<file path="src/rtl/uart_tx.sv">
// UART transmitter: start, DATA_WIDTH data bits LSB first, optional parity, stop bit(s),
// with an internal bit timer. Define UART_TX_STOP2_EN to send two stop bits per frame.
module uart_tx #(
  parameter int DATA_WIDTH = 8,
  parameter int PRESC_W    = 5
) (
  input  logic                  clk,
  input  logic                  rst,
  input  logic [DATA_WIDTH-1:0] P_DATA,
  input  logic                  DATA_VALID,
  input  logic                  PAR_EN,
  input  logic                  PAR_TYP,
  input  logic [PRESC_W-1:0]    Prescale,
  output logic                  TX_OUT,
  output logic                  busy
);

  localparam int BIT_W = (DATA_WIDTH > 1) ? $clog2(DATA_WIDTH) : 1;
  localparam logic [BIT_W-1:0] LAST_BIT = BIT_W'(DATA_WIDTH - 1);

  typedef enum logic [2:0] {
    S_IDLE,
    S_START,
    S_DATA,
    S_PARITY,
    S_STOP
`ifdef UART_TX_STOP2_EN
    , S_STOP2
`endif
  } state_e;

  state_e                  state_q;
  logic [PRESC_W-1:0]      edge_cnt_q;
  logic [BIT_W-1:0]        bit_cnt_q;
  logic                    tx_q;
  logic                    busy_q;

  logic [DATA_WIDTH-1:0]   shift_q;
  logic [DATA_WIDTH-1:0]   shift_d;
  logic [PRESC_W-1:0]      presc_q;
  logic                    par_en_q;
  logic                    par_bit_q;

  logic [PRESC_W-1:0]      presc_eff;
  logic                    bit_end;
  logic                    last_stop;
  logic                    accept;

  function automatic logic parity_bit(input logic [DATA_WIDTH-1:0] data, input logic odd);
    parity_bit = (^data) ^ odd;
  endfunction

  always_comb begin
    presc_eff = (Prescale == '0) ? PRESC_W'(1) : Prescale;
    bit_end   = (edge_cnt_q == (presc_q - PRESC_W'(1)));
    shift_d   = shift_q >> 1;
`ifdef UART_TX_STOP2_EN
    last_stop = (state_q == S_STOP2);
`else
    last_stop = (state_q == S_STOP);
`endif
    // A frame can start from idle or be chained onto the final stop-bit cycle.
    accept    = DATA_VALID && ((state_q == S_IDLE) || (last_stop && bit_end));
  end

  // Control FSM: state, bit timer, bit counter and the registered line outputs.
  always_ff @(posedge clk or posedge rst) begin
    if (rst) begin
      state_q    <= S_IDLE;
      edge_cnt_q <= '0;
      bit_cnt_q  <= '0;
      tx_q       <= 1'b1;
      busy_q     <= 1'b0;
    end else if (accept) begin
      state_q    <= S_START;
      edge_cnt_q <= '0;
      bit_cnt_q  <= '0;
      tx_q       <= 1'b0;
      busy_q     <= 1'b1;
    end else if (state_q == S_IDLE) begin
      edge_cnt_q <= '0;
      bit_cnt_q  <= '0;
      tx_q       <= 1'b1;
      busy_q     <= 1'b0;
    end else if (!bit_end) begin
      edge_cnt_q <= edge_cnt_q + PRESC_W'(1);
    end else begin
      edge_cnt_q <= '0;
      case (state_q)
        S_START: begin
          state_q <= S_DATA;
          tx_q    <= shift_q[0];
        end
        S_DATA: begin
          if (bit_cnt_q == LAST_BIT) begin
            bit_cnt_q <= '0;
            if (par_en_q) begin
              state_q <= S_PARITY;
              tx_q    <= par_bit_q;
            end else begin
              state_q <= S_STOP;
              tx_q    <= 1'b1;
            end
          end else begin
            bit_cnt_q <= bit_cnt_q + BIT_W'(1);
            tx_q      <= shift_d[0];
          end
        end
        S_PARITY: begin
          state_q <= S_STOP;
          tx_q    <= 1'b1;
        end
`ifdef UART_TX_STOP2_EN
        S_STOP: begin
          state_q <= S_STOP2;
          tx_q    <= 1'b1;
        end
`endif
        default: begin
          state_q <= S_IDLE;
          tx_q    <= 1'b1;
          busy_q  <= 1'b0;
        end
      endcase
    end
  end

  // Frame shadow registers: captured on accept so input changes mid-frame are ignored.
  always_ff @(posedge clk) begin
    if (accept) begin
      shift_q   <= P_DATA;
      presc_q   <= presc_eff;
      par_en_q  <= PAR_EN;
      par_bit_q <= parity_bit(P_DATA, PAR_TYP);
    end else if ((state_q == S_DATA) && bit_end) begin
      shift_q   <= shift_d;
    end
  end

  assign TX_OUT = tx_q;
  assign busy   = busy_q;

endmodule

</file>
<file path="config.mk">
export PLATFORM = asap7
export DESIGN_NAME = uart_tx
export DESIGN_NICKNAME = d
export VERILOG_FILES = /design/src/rtl/uart_tx.sv
export SDC_FILE = /design/constraint.sdc
export NUM_CORES = 1
export LEC_CHECK = 0
export BUFFER_PORTS_ARGS = -buffer_cell BUFx2_ASAP7_75t_R
export CAP_MARGIN = 20
export CORE_MARGIN = 1.2
export CORE_UTILIZATION = 55
export CORNER = TC
export DETAILED_ROUTE_END_ITERATION = 6
export PLACE_DENSITY = 0.78
export SETUP_SLACK_MARGIN = 2.0
export SYNTH_ARGS = -nofsm -noshare
export SYNTH_HDL_FRONTEND = slang
export SYNTH_SLANG_ARGS = --single-unit
</file>
<file path="constraint.sdc">
# times in ps, capacitances in fF
create_clock -name clk -period 910 [get_ports clk]
set_input_delay 182 -clock clk [delete_from_list [all_inputs] [get_ports clk]]
set_output_delay 182 -clock clk [all_outputs]
set_load 2 [all_outputs]
</file>
==> results of run 1 <==
power by group:
group          internal (mW)  switching (mW)  total, mW
sequential            0.0561          0.0153     0.0714
clock                0.00393          0.0113     0.0152
combinational         0.0524          0.0489      0.101
total                  0.112          0.0755      0.188
placed cells by master, fill, tap and decap left out:
cell	n
AND2x2	5
AND3x1	33
AND4x1	5
AO21x1	10
AO21x2	2
AO221x1	1
AO22x1	1
AO31x2	1
AO32x1	1
AOI21x1	2
AOI221x1	1
BUFx2	22
DFFASRHQNx1	13
DFFHQNx1	15
INVx1	25
INVx3	1
NAND2x1	6
NAND2x2	1
NOR2x1	10
NOR3x1	1
OA211x2	1
OA21x2	5
OAI21x1	2
OAI22x1	1
OR2x2	2
OR3x1	6
OR4x1	10
OR5x1	1
TIEHIx1	13
XNOR2x2	10
XOR2x2	9
flip-flops by register name, summed over array words and instances (netlist names):
| name | count |
|---|---|
| bit_cnt_q | 3 |
| shift_q | 8 |
| state_q | 3 |
| par_en_q | 1 |
| busy | 1 |
| presc_q | 5 |
| par_bit_q | 1 |
| TX_OUT | 1 |
| edge_cnt_q | 5 |
metal layers:
metal  GRT usage, %  up-vias
M1                -      684
M3             13.2      105
M2             13.9      959
M7                0        -
M6                0        0
M5             1.73        0
M4             1.95       12
worst reg2reg max path, stage delays in order, from the launching register on:
cell and delay, ps:
DFFASRHQNx1 89, XOR2x2 44, OR3x1 18, AO31x2 30
OAI21x1 48, NAND2x1 68, AND4x1 45
cell type report:
cell class                      instances  area share [%]
Sequential cell                        28            33.7
Clock buffer                            3           0.792
Tap cell                               48            5.07
Tie cell                               13            2.06
Clock inverter                          1           0.264
Timing Repair Buffer                   19            5.02
Multi-Input combinational cell        127            49.2
Inverter                               25            3.96
worst paths after layout:
kind	slack (ps)	start	to
min	56	TX_OUT	TX_OUT
min in group asynchronous	144	rst	edge_cnt_q[2]
max in group asynchronous	710	rst	TX_OUT
max reg2reg	552	edge_cnt_q[1]	bit_cnt_q[0]
min reg2reg	56	TX_OUT	TX_OUT
max	552	edge_cnt_q[1]	bit_cnt_q[0]
cells by family (layout without fill, tap and decap cells):
kind of cell    after synthesis  after routing  synth area share (%)
other cells                   1             13                 0.175
compound gates               28             28                  12.6
flops                        28             28                  37.3
xor+xnor                     19             19                  12.2
simple gates                 80             80                  29.6
buf+inv                      33             48                  8.07
==> run metrics, run 1 <==
Fill cells=229; clk_skew=6.46 ps; core area=43.0 um2; Die Ht=9.13 um; Tightest Pin Transition=149 ps; fraction of layout cells with a size suffix above 1=27.3%; top_reg_cell synth=DFFHQNx1; status=complete, no violations; CP Launch Type=register; post-synth top area cell=DFFASRHQNx1; CP Data Arrival Time=394 ps; HP Class=register to register; Max stage delay on crit path=89 ps; clock transition at the registers of the reported paths=50 ps; reg2reg path depth=6; PnR worst setup slack=552 ps; highest routed layer=M5; CP bufs+invs=0; Die ar.=83.4 um2; wire length on M2=169 um; Seq. cell area=9.30 um2; Synth-to-Final Area Change=10.8%; Worst Setup Path Type=register to register; number of cells on the critical path=6; Worst-Skew Late Latency=54 ps; top-count cell post-synth=AND3x1; setup TNS=0 ps; WHS=56.4 ps; IO Count=20; Synth top area share=19.8%; H-Tree Depth=1; Seq/Total Area, Yosys=37.3%; min cycle time layout=358 ps; Placed Cells=260; area of the multi-input gates=13.6 um2; Power Total=0.188 mW; CTS Hold Bufs=0; RSZ-0062 raised after global routing=no; CTS sink count=28; WL M4=40 um; P_leak=19.9 nW; Final Hold Viols=0; first-pass GRT wire length=717 um; # DRC=0; Syn Area/Cell=0.132 um2; Inserted Diodes=0; cts repair resizes=0; Crit. End Element=register; post-synthesis register bit count=28; vias in the first global route=1,654; DP Area=27.3 um2; DP HPWL=322 um; post-CTS setup buffer count=0; max-slew violations=0; Slew HR=53.5%; CP delay by family, top=simple AND/OR/NAND/NOR gates; ANT nets after route=0; Max Cap Viol=0; CTS buffer count=3; largest net degree at the start of global routing=21; final std cells w/o fill=264; DRT Pass-1 Iters=2; mapped cell area=24.9 um2; count of cell types in the netlist=32; Pwr per Cell Area=6810 nW/um2; Setup WS pre-CTS=503 ps; Tcrit/Tclk final=39.4%; CTS tree=built; ys async rst share=46.4%; post-synthesis cell count=189; Bufs on Longest Clock Path=2; peak supply drop=1170 uV; DR WL M3=214 um; Iteration-0 DRC Markers=45; port buffer count=19; Critical-path top delay cell=DFFASRHQNx1; Final Util=64.2%; crit-path max FO=18; total track usage=6.37%; Max Fclk=2790 MHz; row count=24; Post-synth top cells=AND3x1, INVx1, DFFHQNx1, DFFASRHQNx1; Layout Nets=235; worst-path cell chain=XOR2x2, OR3x1, AO31x2, OAI21x1, NAND2x1, AND4x1; gr ovfl total=0; WL/cell=1.64 um; Syn. warnings=1; cells taking the most area after synthesis=DFFASRHQNx1, DFFHQNx1, AND3x1, XNOR2x2, XOR2x2; Hold Path Depth=1; final setup fails=0; starting density of the core=57.9%; fin area=27.6 um2; Vias/cell=6.67; Final GP Congestion=0.483; Vias=1,760; Total Routed Length=434 um; worst endpoint required time=945 ps; Die Width=9.13 um; Root Buffer=BUFx2
No activity file was read; power rests on OpenSTA's default activity.
==> run 2, diff against run 1 <==
- clock period: 910 -> 340 ps (I/O delays scaled with it)
==> run metrics, run 2 (synthesis gave the netlist of run 1 again) <==
status=complete, no violations (unchanged); Synth-to-Final Area Change=11.7% (was 10.8%); Psw=0.204 mW (was 0.0755 mW); Max Cap Viol=0 (unchanged); Max Fclk=3140 MHz (was 2790 MHz); DP HPWL=344 um (was 322 um); DRT Pass-1 Iters=2 (unchanged); Slew HR=64.5% (was 53.5%); core area=43.0 um2 (unchanged); WHS=29.7 ps (was 56.4 ps); first-pass GRT wire length=738 um (was 717 um); CTS tree=built (unchanged); HP Class=input port to register (was register to register); clock transition at the registers of the reported paths=49 ps (was 50 ps); peak supply drop=3800 uV (was 1170 uV); setup TNS=0 ps (unchanged); Tcrit/Tclk final=93.8% (was 39.4%); CP Data Arrival Time=360 ps (was 394 ps); crit-path max FO=10 (was 18); H-Tree Depth=1 (unchanged); Final GP Congestion=0.482 (was 0.483); Worst-Skew Late Latency=54 ps (about the same); Tightest Pin Transition=114 ps (was 149 ps); most frequent cells in the layout=AND3x1, INVx1, BUFx2, DFFHQNx1 (unchanged); Crit. End Element=register (unchanged); worst endpoint required time=382 ps (was 945 ps); CTS sink count=28 (unchanged); RSZ-0062 raised after global routing=no (unchanged); fraction of layout cells with a size suffix above 1=28.0% (was 27.3%); port buffer count=19 (unchanged); part of the power in the clock network=8.0% (was 8.1%); vias in the first global route=1,673 (was 1,654); # DRC=0 (unchanged); Reg power frac=37.7% (was 38.0%); Die Width=9.13 um (unchanged); Largest register FFs=8 (unchanged); reg2reg path depth=6 (unchanged); Final Hold Viols=0 (unchanged); Iteration-0 DRC Markers=33 (was 45); CTS buffer count=3 (unchanged); WL M4=29 um (was 40 um); ANT nets after route=0 (unchanged); Total Routed Length=446 um (was 434 um); Pwr per Cell Area=18,200 nW/um2 (was 6810 nW/um2); Layout Nets=237 (was 235); gr ovfl total=0 (unchanged); Most flops, register=shift_q (unchanged); Die ar.=83.4 um2 (unchanged); max-slew violations=0 (unchanged); wire length on M2=182 um (was 169 um); min cycle time layout=319 ps (was 358 ps); switch share=40.2% (about the same); Die Ht=9.13 um (unchanged); cts repair resizes=0 (unchanged); PnR worst setup slack=21.2 ps (was 552 ps); CTS Hold Bufs=0 (unchanged); row count=24 (unchanged); DP Area=27.6 um2 (was 27.3 um2); fin area=27.8 um2 (was 27.6 um2); WL/cell=1.68 um (was 1.64 um); P_leak=20.4 nW (was 19.9 nW); final setup fails=0 (unchanged); DR WL M3=218 um (was 214 um); Internal=0.304 mW (was 0.112 mW); combinational fraction of design power=54.3% (was 53.9%); Root Buffer=BUFx2 (unchanged); Hold Path Depth=2 (was 1); Worst Setup Path Type=register to register (unchanged); starting density of the core=57.9% (unchanged); Bufs on Longest Clock Path=2 (unchanged); total track usage=6.58% (was 6.37%); Vias/cell=6.51 (was 6.67); Top Registers=shift_q: 8 flops, edge_cnt_q: 5 flops, presc_q: 5 flops (unchanged); commonest non-fill, non-tap cell in the layout=AND3x1 (unchanged); CP Launch Type=register (unchanged); IO Count=20 (unchanged); clk_skew=5.70 ps (was 6.46 ps); Vias=1,731 (was 1,760); post-CTS setup buffer count=0 (unchanged); largest net degree at the start of global routing=19 (was 21); Inserted Diodes=0 (unchanged); Setup WS pre-CTS=25.0 ps (was 503 ps)
==> run 2: cell types whose count changed in the layout (fill, tap and decap cells not counted) <==
| cell | change |
|---|---|
| BUFx3 | +1 |
| BUFx6f | +1 |
==> run 2: cell type report <==
class                           count  area, um2
Multi-Input combinational cell    127       13.6
Sequential cell                    28       9.30
Clock inverter                      1     0.0729
Clock buffer                        3      0.219
Fill cell                         221       15.2
Tap cell                           48       1.40
Timing Repair Buffer               21       1.62
Inverter                           25       1.09
Tie cell                           13      0.569
==> run 2: layer usage <==
| metal | GRT usage, % | share of wire, % |
|---|---|---|
| M3 | 13.1 | 49 |
| M7 | 0 | 0 |
| M5 | 2.27 | 3.4 |
| M2 | 15.0 | 41 |
| M4 | 1.43 | 6.5 |
| M6 | 0 | 0 |
==> run 2: path summary, 6_finish.rpt <==
check	startpoint	to	slack (ps)
worst min-delay path	Prescale[3]	presc_q[3]	30
worst max-delay path	edge_cnt_q[1]	bit_cnt_q[0]	21
max in group asynchronous	rst	TX_OUT	254
worst max register to register	edge_cnt_q[1]	bit_cnt_q[0]	21
min in group asynchronous	rst	state_q[2]	31
worst min register to register	TX_OUT	TX_OUT	58
==> run 2: per-stage QoR <==
stage	cells	power, mW	utilization (%)
2_1_floorplan	201	0.451	-
3_3_place_gp	262	0.463	64.0
3_5_place_dp	262	0.470	64.0
4_1_cts	266	0.507	64.7
5_1_grt	266	0.527	64.7
6_report	266	0.508	64.7
==> run 2: power groups by stage <==
stage / registers [mW] / clock network [mW] / logic (mW)
6_report: 0.192 / 0.0407 / 0.276
5_1_grt: 0.195 / 0.0437 / 0.289
4_1_cts: 0.192 / 0.0409 / 0.275
3_5_place_dp: 0.196 / 0 / 0.274
3_3_place_gp: 0.194 / 0 / 0.269
2_1_floorplan: 0.188 / 0 / 0.263
==> run 2: critical path: stages (launching register included) <==
cell and delay [ps]:
DFFASRHQNx1 89, XOR2x2 43, OR3x1 18, AO31x2 30, OAI21x1 31, NAND2x1 53
AND4x1 41
==> run 3, diff against run 2 <==
- PLACE_DENSITY: 0.78 -> 0.77
==> run metrics, run 3 (synthesis gave the netlist of run 1 again) <==
status=complete, no violations (unchanged); Tightest Pin Transition=116 ps (was 114 ps); clock transition at the registers of the reported paths=47 ps (was 49 ps); largest net degree at the start of global routing=19 (unchanged); crit-path max FO=10 (unchanged); setup TNS=0 ps (unchanged); Worst-Skew Late Latency=53 ps (was 54 ps); DRT Pass-1 Iters=3 (was 2); CTS sink count=28 (unchanged); Max Cap Viol=0 (unchanged); Crit. End Element=register (unchanged); CP Launch Type=register (unchanged); peak supply drop=3440 uV (was 3800 uV); Inserted Diodes=0 (unchanged); Fill cells=216 (was 221); CTS Hold Bufs=0 (unchanged); vias in the first global route=1,613 (was 1,673); # DRC=0 (unchanged); Slew HR=63.8% (was 64.5%); DP HPWL=335 um (was 344 um); H-Tree Depth=1 (unchanged); Root Buffer=BUFx2 (unchanged); Die Width=9.13 um (unchanged); HP Class=input port to register (unchanged); Layout Nets=237 (unchanged); max-slew violations=0 (unchanged); Final Hold Viols=0 (unchanged); RSZ-0062 raised after global routing=no (unchanged); Iteration-0 DRC Markers=43 (was 33); row count=24 (unchanged); Hold Path Depth=2 (unchanged); core area=43.0 um2 (unchanged); P_leak=20.4 nW (about the same); Most flops, register=shift_q (unchanged); Worst Setup Path Type=register to register (unchanged); post-CTS setup buffer count=0 (unchanged); Setup WS pre-CTS=26.3 ps (was 25.0 ps); Bufs on Longest Clock Path=2 (unchanged); total track usage=6.46% (was 6.58%); cts repair resizes=0 (unchanged); gr ovfl total=0 (unchanged); Pwr per Cell Area=18,400 nW/um2 (was 18,200 nW/um2); fraction of layout cells with a size suffix above 1=28.0% (unchanged); CTS buffer count=3 (unchanged); starting density of the core=57.9% (unchanged); port buffer count=19 (unchanged); Max Fclk=3140 MHz (about the same); Vias=1,772 (was 1,731); IO Count=20 (unchanged); min cycle time layout=319 ps (about the same); Tcrit/Tclk final=93.7% (was 93.8%); CTS tree=built (unchanged); ANT nets after route=0 (unchanged); final std cells w/o fill=266 (unchanged); Vias/cell=6.66 (was 6.51); reg2reg path depth=7 (was 6); clk_skew=4.83 ps (was 5.70 ps); most frequent cells in the layout=AND3x1, INVx1, BUFx2, DFFHQNx1 (unchanged); reg2reg setup slack=21 ps (about the same); Synth-to-Final Area Change=11.9% (was 11.7%); CP Data Arrival Time=361 ps (was 360 ps); worst endpoint required time=383 ps (was 382 ps); Largest register FFs=8 (unchanged); Top Registers=shift_q: 8 flops, edge_cnt_q: 5 flops, presc_q: 5 flops (unchanged); PnR worst setup slack=21.3 ps (was 21.2 ps); Die Ht=9.13 um (unchanged); commonest non-fill, non-tap cell in the layout=AND3x1 (unchanged); final setup fails=0 (unchanged); Die ar.=83.4 um2 (unchanged); WL/cell=1.64 um (was 1.68 um); Total Routed Length=435 um (was 446 um); Final GP Congestion=0.481 (was 0.482); first-pass GRT wire length=726 um (was 738 um); Placed Cells=262 (unchanged)
==> run 3: cell types whose count changed in the layout (fill, tap and decap cells not counted), sizes merged <==
cell  before  now
BUF       24   25
INV       26   25
==> run 3: metal layers <==
metal	up-vias	global-route usage (%)	wire, um
M7	-	0	0
M2	966	14.9	175
M5	0	2.32	15
M1	688	-	-
M3	107	12.3	205
M4	11	1.90	39
M6	0	0	0
==> run 3: final timing paths <==
path / startpoint / to
setup / recovery: edge_cnt_q[1] / shift_q[0]
hold / removal: Prescale[2] / presc_q[2]
setup reg to reg: edge_cnt_q[1] / shift_q[0]
hold reg to reg: TX_OUT / TX_OUT
max in group asynchronous: rst / TX_OUT
min in group asynchronous: rst / state_q[0]
==> run 3: cell type report <==
type | count | area (um2) | area share (%)
clock buffer | 4 | 0.394 | 1.41
inverter | 25 | 1.09 | 3.92
multi-input combinational | 127 | 13.6 | 48.7
sequential | 28 | 9.30 | 33.4
tap | 48 | 1.40 | 5.02
tie | 13 | 0.569 | 2.04
timing repair buffer | 21 | 1.56 | 5.59
==> run 3: critical path, cell delays in order (launching register included) <==
cell,delay (ps)
DFFASRHQNx1,87
XOR2x2,38
OR3x1,32
AO31x2,28
OAI21x1,36
BUFx3,38
AND3x1,29
OR4x1,18
==> run 3: power by group <==
part | internal [mW] | switching, mW | total [mW]
sequential | 0.150 | 0.0404 | 0.191
clock | 0.0191 | 0.0290 | 0.0481
combinational | 0.142 | 0.132 | 0.274
==> run 3: per-stage QoR <==
step / total power [mW] / util, % / hold slack (ps) / instance area (um2)
4_1_cts: 0.513 / 64.8 / 29.8 / 27.9
6_report: 0.513 / 64.8 / 30.6 / 27.9
3_5_place_dp: 0.468 / 63.9 / 57.4 / 27.5
2_1_floorplan: 0.451 / - / 55.1 / 25.5
5_1_grt: 0.532 / 64.8 / 25.7 / 27.9
3_3_place_gp: 0.462 / 63.9 / 57.4 / 27.5
